===== config.mk =====
export PLATFORM = asap7
export DESIGN_NAME = seq_det_param
export DESIGN_NICKNAME = d
export VERILOG_FILES = /design/src/rtl/seq_det_pkg.sv /design/src/rtl/seq_det_sat_cnt.sv /design/src/rtl/seq_det_param.sv
export SDC_FILE = /design/constraint.sdc
export NUM_CORES = 1
export LEC_CHECK = 0
export ABC_AREA = 1
export CAP_MARGIN = 20
export CELL_PAD_IN_SITES_DETAIL_PLACEMENT = 0
export CELL_PAD_IN_SITES_GLOBAL_PLACEMENT = 1
export CORE_UTILIZATION = 37
export CORNER = BC
export DETAILED_ROUTE_END_ITERATION = 7
export DONT_BUFFER_PORTS = 1
export PLACE_DENSITY = 0.64
export REMOVE_ABC_BUFFERS = 1
export SETUP_SLACK_MARGIN = 10.0
export SYNTH_ARGS = -nofsm -noshare
export SYNTH_HDL_FRONTEND = slang
export SYNTH_SLANG_ARGS = --single-unit

===== constraint.sdc =====
# times in ps, capacitances in fF
create_clock -name clk -period 275 [get_ports clk]
set_input_delay 55 -clock clk [delete_from_list [all_inputs] [get_ports clk]]
set_output_delay 55 -clock clk [all_outputs]
set_load 1 [all_outputs]

===== src/rtl/seq_det_pkg.sv =====
// Shared types and reset constants for the parametrised serial pattern detector.
package seq_det_pkg;

    typedef enum logic {S_FILL, S_HUNT} seq_det_state_t;

    localparam int         SEQ_DET_PAT_W       = 4;
    localparam logic [3:0] SEQ_DET_DEFAULT_PAT = 4'b1011;
    localparam logic [3:0] SEQ_DET_DEFAULT_MSK = 4'b1111;

endpackage


===== src/rtl/seq_det_sat_cnt.sv =====
// Saturating up-counter: increments on inc, holds at all-ones instead of wrapping.
module seq_det_sat_cnt #(
    parameter int COUNT_W = 8
) (
    input  logic               clk,
    input  logic               rst,
    input  logic               inc,
    output logic [COUNT_W-1:0] count
);

    logic [COUNT_W-1:0] r_count;

    always_ff @(posedge clk) begin
        if (rst) begin
            r_count <= '0;
        end else if (inc && (r_count != {COUNT_W{1'b1}})) begin
            r_count <= r_count + 1'b1;
        end
    end

    assign count = r_count;

endmodule


===== src/rtl/seq_det_param.sv =====
// Serial pattern detector with runtime-loadable pattern/mask and overlap control.
// Optional match counter built only when SEQ_DET_COUNT_EN is defined.
module seq_det_param
    import seq_det_pkg::*;
#(
    parameter int                   PATTERN_W   = SEQ_DET_PAT_W,
    parameter logic [PATTERN_W-1:0] DEFAULT_PAT = PATTERN_W'(SEQ_DET_DEFAULT_PAT),
    parameter int                   COUNT_W     = 8
) (
    input  logic                 clk,
    input  logic                 rst,
    input  logic                 in_bit,
    input  logic                 in_valid,
    input  logic                 mode_ovl,
    input  logic                 pat_load,
    input  logic [PATTERN_W-1:0] pat_in,
    input  logic [PATTERN_W-1:0] pat_mask,
    output logic                 detected,
    output logic [COUNT_W-1:0]   match_count
);

    localparam int               FILL_W    = $clog2(PATTERN_W + 1);
    localparam logic [FILL_W-1:0] FILL_FULL = FILL_W'(PATTERN_W);

    seq_det_state_t       r_state;
    logic [PATTERN_W-1:0] r_win;
    logic [PATTERN_W-1:0] r_pat;
    logic [PATTERN_W-1:0] r_mask;
    logic [FILL_W-1:0]    r_fill;
    logic                 r_det;

    logic [PATTERN_W-1:0] w_win_n;
    logic [FILL_W-1:0]    w_fill_n;
    logic                 w_match;

    assign w_win_n  = {r_win[PATTERN_W-2:0], in_bit};
    // In S_HUNT the window is already full, so fill simply stays saturated.
    assign w_fill_n = (r_state == S_HUNT) ? FILL_FULL : r_fill + 1'b1;
    assign w_match  = in_valid && !pat_load && (w_fill_n == FILL_FULL)
                      && (((w_win_n ^ r_pat) & r_mask) == '0);

    always_ff @(posedge clk) begin
        if (rst) begin
            r_state <= S_FILL;
            r_win   <= '0;
            r_pat   <= DEFAULT_PAT;
            r_mask  <= '1;
            r_fill  <= '0;
            r_det   <= 1'b0;
        end else begin
            r_det <= 1'b0;
            if (pat_load) begin
                r_pat   <= pat_in;
                r_mask  <= pat_mask;
                r_fill  <= '0;
                r_state <= S_FILL;
            end else if (in_valid) begin
                r_win <= w_win_n;
                r_det <= w_match;
                if (w_match && !mode_ovl) begin
                    r_fill  <= '0;
                    r_state <= S_FILL;
                end else begin
                    r_fill  <= w_fill_n;
                    r_state <= (w_fill_n == FILL_FULL) ? S_HUNT : S_FILL;
                end
            end
        end
    end

    assign detected = r_det;

`ifdef SEQ_DET_COUNT_EN
    // Counter advances on the same edge that raises detected, so both move together.
    seq_det_sat_cnt #(
        .COUNT_W (COUNT_W)
    ) u_cnt (
        .clk   (clk),
        .rst   (rst),
        .inc   (w_match),
        .count (match_count)
    );
`else
    assign match_count = '0;
`endif

endmodule


======== Word-level counts from Yosys, hierarchy flattened ========
Index checks and enable logic that the tools add are counted.
operators by class
  $add $sub $neg .......................... 1
  bitwise logic cells ..................... 4
  mux-type cells .......................... 4
  equal/unequal tests ..................... 1
  reductions and logical operators ........ 10
operators with widths
  operator                                     count
  two-way mux 3 bit                            2
  AND 4 bit                                    1
  logical AND 1 bit                            4
  zero test 4 bit                              1
  XOR 4 bit                                    1
  adder 3 x 1 -> 3 bit, second input constant  1
  equality test 3 bit, second input constant   1
  OR reduction 3 bit                           1
  zero test 1 bit                              2
  two-way mux 1 bit                            2
  inverter 1 bit                               2
  AND reduction 2 bit                          1
  OR reduction 2 bit                           1
storage, ports and cells
  word-level logic and storage cells ...... 26
  register bits ........................... 16

======== Depth between registers and ports, before layout ========
Gate-level depths: netlist of the first run.
  depth in word-level cells ............... 7
  gate-level depth with buffers ........... 7
  depth with buffers taken out ............ 7

======== Worst setup path before layout of the first run ========
Ideal clock, no wire load.
  path kind ............................... input to register
  start ................................... input port pat_load
  end ..................................... register r_fill[2]
  buffers on the path ..................... 1
  cell stages on the path ................. 7
  setup slack ............................. 120.9 ps
  arrival time ............................ 138.7 ps
  data required time ...................... 259.6 ps
  path through ............................ BUFx6f INVx4 NAND2x2 AOI21x1 NAND3x2 OAI21x1 AOI21x1
on the way
  longest elaborated chain between the ends .. 6
  elaborated cells on any way between the ends .. 7
RTL lines
  item                            RTL line             text
  start, declared                 seq_det_param.sv:15  input logic pat_load,
  zero test 1 bit                 seq_det_param.sv:39  assign w_match = in_valid && !pat_load && (w_fill_n == FILL_FULL)
  logical AND 1 bit (2 in a row)  seq_det_param.sv:39
  logical AND 1 bit               seq_det_param.sv:40  && (((w_win_n ^ r_pat) & r_mask) == '0);
  logical AND 1 bit               seq_det_param.sv:60  if (w_match && !mode_ovl) begin
  two-way mux 3 bit               seq_det_param.sv:60
  end signal, assigned            seq_det_param.sv:64  r_fill <= w_fill_n;
  end, declared                   seq_det_param.sv:29  logic [FILL_W-1:0] r_fill;
Several ways; a longest one is shown, not always the timed one.
A chain may end at the register's enable or synchronous reset.

======== Final worst setup path of the first run ========
  start ................................... register r_fill[0]
  end ..................................... register r_state
on the way
  longest elaborated chain between the ends .. 7
  elaborated cells on any way between the ends .. 8
RTL lines
  item                    RTL line                                  text
  adder 3 x 1 -> 3 bit *  seq_det_param.sv:38                       assign w_fill_n = (r_state == S_HUNT) ? FILL_FULL : r_fill + 1'b1;
  two-way mux 3 bit *     seq_det_param.sv:38
  equality test 3 bit *   seq_det_param.sv:39, seq_det_param.sv:65
  logical AND 1 bit       seq_det_param.sv:39
  logical AND 1 bit       seq_det_param.sv:40
  logical AND 1 bit       seq_det_param.sv:60
  two-way mux 1 bit *     seq_det_param.sv:60
  end signal, assigned    seq_det_param.sv:65                       r_state <= (w_fill_n == FILL_FULL) ? S_HUNT : S_FILL;
  end, declared           seq_det_param.sv:25                       seq_det_state_t r_state;
Every way passes the cells marked *; elsewhere a longest branch is shown, timed or not.

==> results of run 1 <==
==> flip-flops by register name, summed over array words and instances, names as in the netlist <==
register / count
detected: 1
r_fill: 3
r_mask: 4
r_pat: 4
r_state: 1
r_win: 3
==> logic make-up (layout without fill, tap and decap cells) <==
group,Yosys count,after routing,synth area share
buffers and inverters,24,17,0.1216
other,1,8,0.003576
DFF,16,16,0.3814
xor gates and xnor gates,1,1,0.01311
and+or+nand+nor,22,22,0.1800
AOI/OAI and AO/OA,32,32,0.3004
==> critical path, cell delays in order (launching register included) <==
cell and delay, ps:
DFFHQNx1 54, NOR2x1 19, NAND2x1 12, AOI21x1 12
NAND3x2 19, OAI21x1 10, AOI21x1 9
==> per-layer routing <==
metal,track usage,up-vias,share of wire
M1,-,294,-
M2,0.08391,361,0.42
M3,0.05644,36,0.38
M4,0.02242,16,0.11
M5,0.02790,0,0.089
M6,0,0,0
M7,0,-,0
==> synthesized netlist by cell type (all sizes together) <==
| master | count | area (um^2) |
|---|---|---|
| OAI21 | 13 | 1.516 |
| OA21 | 2 | 0.2041 |
| AND2 | 2 | 0.1750 |
| BUF | 11 | 0.8748 |
| AO21 | 1 | 0.08748 |
| AND3 | 1 | 0.08748 |
| NAND2 | 9 | 0.8456 |
| INV | 13 | 0.6124 |
| OA211 | 5 | 0.5832 |
| OR4 | 1 | 0.1021 |
| XNOR2 | 1 | 0.1604 |
| TIELO | 1 | 0.04374 |
| AOI21 | 11 | 1.283 |
| DFFHQN | 16 | 4.666 |
| NOR2 | 8 | 0.6998 |
| NAND3 | 1 | 0.2916 |
==> report_power, final <==
group	internal [mW]	switching [mW]
logic	0.00973	0.0121
clock network	0.0235	0.0286
registers	0.0918	0.00456
total	0.125	0.0452
==> cell type report <==
class	instances	area (um^2)	share of cell area
inverter	13	0.6124	0.04651
multi-input combinational	55	6.036	0.4585
sequential	16	4.666	0.3544
tap	40	1.166	0.08859
clock buffer	4	0.3353	0.02547
tie	8	0.3499	0.02658
==> metrics by stage <==
| stage | area [um^2] | power (mW) |
|---|---|---|
| after floorplan | 11.66 | 0.1201 |
| after global placement | 12.83 | 0.1214 |
| after detailed placement | 12.83 | 0.1216 |
| after CTS | 13.17 | 0.1718 |
| after global routing | 13.17 | 0.1759 |
| final | 13.17 | 0.1703 |
==> worst paths after layout <==
| path | cells after the start | end | slack, ps |
|---|---|---|---|
| setup / recovery | 6 | r_state$_SDFFE_PP0P_ | 133 |
| hold / removal | 1 | r_fill[2]$_SDFFE_PP0P_ | 15 |
| setup reg to reg | 6 | r_state$_SDFFE_PP0P_ | 133 |
| hold reg to reg | 1 | r_pat[0]$_SDFFE_PP1P_ | 35 |
==> impl_metrics.tcl, run 1 <==
set metrics [dict create \
    whs_ps 14.98 \
    ys_types 19 \
    fin_setup_tns_ps 0 \
    fillCellCount 172 \
    finalSetupViolCount 0 \
    worstMarginPinSlew_ps 40.70 \
    worstPathRequired_ps 301 \
    crit_path_end_kind "flip-flop" \
    grt-ovfl-total 0 \
    cts-buffers-inserted 3 \
    dp_hpwl_um 133.6 \
    dr.first_iter.drc_count 25 \
    die_area_um2 60.05 \
    final_cell_mix "DFFHQNx1, OAI21x1, INVx1" \
    yosys_warnings 1 \
    tritoncts "built" \
    ir_worst_vdd_mv 4.404 \
    io_pins 23 \
    syn_to_final_growth_pct 7.624 \
    crit_start "r_fill[0]$_SDFFE_PP0P_" \
    die_w_um 7.749 \
    layout-drive-gt1-share 0.1771 \
    cts_resized 0 \
    finalCriticalPeriod_ps 141.8 \
    synthCells 96 \
    rsz0062_at_grt "false" \
    dr.pass1.iters 2 \
    drt-total-wl_um 168 \
    hold_viol 0 \
    cts-root-buf "BUFx2" \
    route.m4.wl_um 18 \
    cts.sinks 16 \
    row_count 20 \
    cts_hold_buf 0 \
    place_congestion 0.4930 \
    cts_htree_levels 1 \
    routed-via-count 707 \
    ys_ff_latch 16 \
    worst_slack_ps 133.2 \
    start_kind "flip-flop" \
    grt_pass1_vias 668 \
    utilization 0.4300 \
    cts.clk_slew.worst_paths_ps 21 \
    post-place-ws_ps 130.6 \
    fin_nets 111 \
    layout_commonest_cell "DFFHQNx1" \
    crit_fanout 5 \
    die_y_um 7.749 \
    port_buffers 0 \
    worstSetupPathType "flip-flop to flip-flop" \
    dp.cells 132 \
    p_leak_nw 6.691 \
    antenna_cells 0 \
    wl_m2_um 70 \
    status "completed" \
    core-area_um2 30.62 \
    max_slew_margin 0.8728 \
    yosysSeqAreaShare 0.3814 \
    clk_latency_ps 32 \
    drc 0 \
    initial_utilization 0.3995 \
    grt_pass1_wl_um 281 \
    hold_class "input port to flip-flop" \
    avgRoutedWirePerCell_um 1.235 \
    syn_area_per_cell_um2 0.1274 \
    hp-start "in_valid" \
    grt_use_total 0.03782 \
    grt_max_degree 17 \
    finalMaxSlewViolations 0 \
    wl_m3_um 64 \
    antenna_left 0 \
    via_per_inst 5.199 \
    layoutNonFillerInstCount 136 \
    drv_cap 0 \
    worstReg2RegStart "r_fill[0]$_SDFFE_PP0P_" \
    clockBufferDepth 2 \
    max_freq_ghz 7.053 \
    cts_setup_buffers 0 \
    fin_crit_sh 0.5156 \
    powerDensity_nw_per_um2 12930 \
    fin_worst_skew_ps 2.151 \
    crit_arrival_ps 167 \
    netlist_area_um2 12.23 \
]
No activity file was read; power rests on OpenSTA's default activity.
==> run 2: changes to the inputs <==
--- a/config.mk
+++ b/config.mk
@@ -5,7 +5,7 @@
 export SDC_FILE = /design/constraint.sdc
 export NUM_CORES = 1
 export LEC_CHECK = 0
-export ABC_AREA = 1
+export ABC_AREA = 0
 export CAP_MARGIN = 20
 export CELL_PAD_IN_SITES_DETAIL_PLACEMENT = 0
 export CELL_PAD_IN_SITES_GLOBAL_PLACEMENT = 1
@@ -13,7 +13,7 @@
 export CORNER = BC
 export DETAILED_ROUTE_END_ITERATION = 7
 export DONT_BUFFER_PORTS = 1
-export PLACE_DENSITY = 0.64
+export PLACE_DENSITY = 0.67
 export REMOVE_ABC_BUFFERS = 1
 export SETUP_SLACK_MARGIN = 10.0
 export SYNTH_ARGS = -nofsm -noshare
==> constraint.sdc (replaced) <==
# times in ps, capacitances in fF
create_clock -name clk -period 130 [get_ports clk]
set_input_delay 26 -clock clk [delete_from_list [all_inputs] [get_ports clk]]
set_output_delay 26 -clock clk [all_outputs]
set_load 1 [all_outputs]
==> run 2 against run 1 <==
The run now ends with negative setup slack unresolved. Utilization up 4.5 points. Synthesized area down 6.0%. Critical path depth down 1. Final cell count up 11%. Register-to-register slack worse by 150 ps. Flip-flop and latch count unchanged. Setup slack worse by 150 ps. Combinational power rose to 2.8 times the previous value. Non-clock buffer count up 20. Die area down 4.4%. Largest cell class unchanged. Highest routed layer unchanged.
==> impl_metrics.tcl, run 2 <==
set metrics [dict create \
    via_per_inst 4.689 \
    largestRegisters "r_mask: 4 flops, r_pat: 4 flops" \
    finalSetupViolCount 3 \
    ys_ff_latch 16 \
    violations "negative setup slack" \
    ff2ff_setup_slack_ps -17 \
    drv_cap 0 \
    antenna_left 0 \
    routed-via-count 708 \
    finalMaxSlewViolations 0 \
    syn_to_final_growth_pct 22.81 \
    r2r_end "r_fill[2]$_SDFFE_PP0P_" \
    dr.pass1.iters 2 \
    clockBufferDepth 2 \
    yosysSeqAreaShare 0.4056 \
    worst_slack_ps -17.04 \
    die_area_um2 57.38 \
    ys.flop_type "DFFHQNx1" \
    crit_fanout 3 \
    cts.clk_slew.worst_paths_ps 21 \
    worstSetupPathType "flip-flop to flip-flop" \
    tritoncts "built" \
    worstReg2RegStart "r_pat[3]$_SDFFE_PP1P_" \
    placed_area_um2 13.50 \
    port_buffers 0 \
    avgRoutedWirePerCell_um 1.139 \
    powerDensity_nw_per_um2 26100 \
    layout-drive-gt1-share 0.4054 \
    place_congestion 0.4726 \
    fin_worst_skew_ps 1.837 \
    hold_class "input port to flip-flop" \
    grt-ovfl-total 0 \
    core-area_um2 29.74 \
    hold_viol 0 \
    row_count 20 \
    io_pins 23 \
    ir_worst_vdd_mv 10.61 \
    fin_crit_sh 1.131 \
    netlist_top_cells_count "DFFHQNx1, NAND2x1, BUFx2" \
    cts_resized 0 \
    stdcell_area_um2 14.13 \
    grt_pass1_wl_um 280 \
    initial_utilization 0.3868 \
    max_slew_margin 0.8701 \
    final_cell_mix "DFFHQNx1, BUFx3, NAND2x1" \
    cp-endpoint "r_fill[2]$_SDFFE_PP0P_" \
    drc 0 \
    yosys_warnings 1 \
    p_leak_nw 8.989 \
    netlist_area_um2 11.50 \
    yosys.area.top_type "DFFHQNx1" \
    synth.most_common_cell "DFFHQNx1" \
    reg2reg_depth 5 \
    grt_use_total 0.03823 \
    cts_setup_buffers 0 \
    crit_start "r_pat[3]$_SDFFE_PP1P_" \
    die_w_um 7.575 \
    p_total_mw 0.3687 \
    start_kind "flip-flop" \
    crit_arrival_ps 170 \
    drt-total-wl_um 172 \
    cts_htree_levels 1 \
    whs_ps 1.982 \
    ys_types 23 \
    dr.first_iter.drc_count 12 \
    clk_latency_ps 32 \
    worstPathRequired_ps 153 \
    grt_max_degree 16 \
    cts-buffers-inserted 3 \
    ys_top_cells_by_area "DFFHQNx1, NAND2x1, BUFx2" \
    synthCells 91 \
    cts-root-buf "BUFx2" \
    yosys.area.top_type_share 0.4056 \
    fin_nets 126 \
    finalCriticalPeriod_ps 147.0 \
    max_freq_ghz 6.801 \
    worstMarginPinSlew_ps 41.58 \
    rsz0062_at_grt "true" \
    grt_pass1_vias 708 \
    synthArstFlopShare 0 \
    crit_path_end_kind "flip-flop" \
    die_y_um 7.575 \
    syn_area_per_cell_um2 0.1264 \
    antenna_cells 0 \
    dp_hpwl_um 134.8 \
    cts.sinks 16 \
    status "finished with violations" \
]
## run 2: changes by cell type after synthesis, sizes merged, moves of 2 or more
| cell | before | now |
|---|---|---|
| AND3 | 1 | 3 |
| AOI21 | 11 | 0 |
| NAND2 | 9 | 12 |
| NOR2 | 8 | 4 |
| INV | 13 | 10 |
| AO21 | 1 | 7 |
| XNOR2 | 1 | 3 |
| OR2 | 0 | 7 |
| OAI21 | 13 | 2 |
## run 2: worst min-delay path by stage
stage | startpoint | endpoint | slack (ps) | cells after the start
2_1_floorplan | in_valid | r_fill[2]$_SDFFE_PP0P_ | 26 | 1
3_3_place_gp | in_valid | r_fill[2]$_SDFFE_PP0P_ | 26 | 1
3_5_place_dp | in_valid | r_fill[2]$_SDFFE_PP0P_ | 27 | 1
4_1_cts | pat_in[2] | r_pat[2]$_SDFFE_PP0P_ | 0.5 | 1
5_1_grt | in_valid | r_fill[0]$_SDFFE_PP0P_ | 0.8 | 2
6_report | rst | r_fill[1]$_SDFFE_PP0P_ | 2 | 2
## run 2: cell type report
cell class	instances	area, um^2
clock buffers	4	0.3353
fillers	168	15.62
inverters	10	0.4811
multi-input cells	53	5.438
flip-flops and latches	16	4.666
well taps	40	1.166
tie cells	8	0.3499
repair buffers	20	1.691
## run 2: cells by family (layout without fill, tap and decap cells)
kind of cell    count (synthesis)  after routing  share of synthesized area
simple gates                   30             30                     0.2307
buf+inv                        21             34                     0.1179
compound gates                 19             19                     0.1838
flops                          16             16                     0.4056
xor+xnor                        4              4                    0.05830
other cells                     1              8                   0.003802
## run 2: repair_timing
item                                    4_1_cts  5_1_grt
hold buffers                                  2        2
endpoints found under the setup margin        3        3
pin swaps                                     3        8
endpoints found under the hold margin         9        2
## run 2: per-layer routing
metal  global-route usage  routed length (um)  vias up
M7                      0                   0        -
M6                      0                   0        0
M5                0.01892                   9        0
M4                0.02281                  16       14
M3                0.06569                  74       34
M2                0.08253                  71      345
M1                      -                   -      315
## run 2: critical path, cell delays in order (launching register included)
cell      delay [ps]
DFFHQNx1          43
XNOR2x2           27
OA22x2            18
AND4x2            16
AO32x1            22
AOI221x1          11
## run 2: power breakdown
group	switching (mW)	total (mW)	internal (mW)
sequential	0.00607	0.199	0.193
clock	0.0595	0.109	0.0498
combinational	0.0238	0.0600	0.0362
## run 2: metrics by stage
stage                     utilization  setup TNS [ps]  worst slack (ps)  std cells
after floorplan                     -          -51.58            -23.33         87
after global placement         0.4539          -47.03            -21.36        143
final                          0.4750          -36.72            -17.04        151
after global routing           0.4750          -45.98            -20.23        151
after detailed placement       0.4539          -50.63            -23.06        143
after CTS                      0.4701          -36.98            -17.03        149
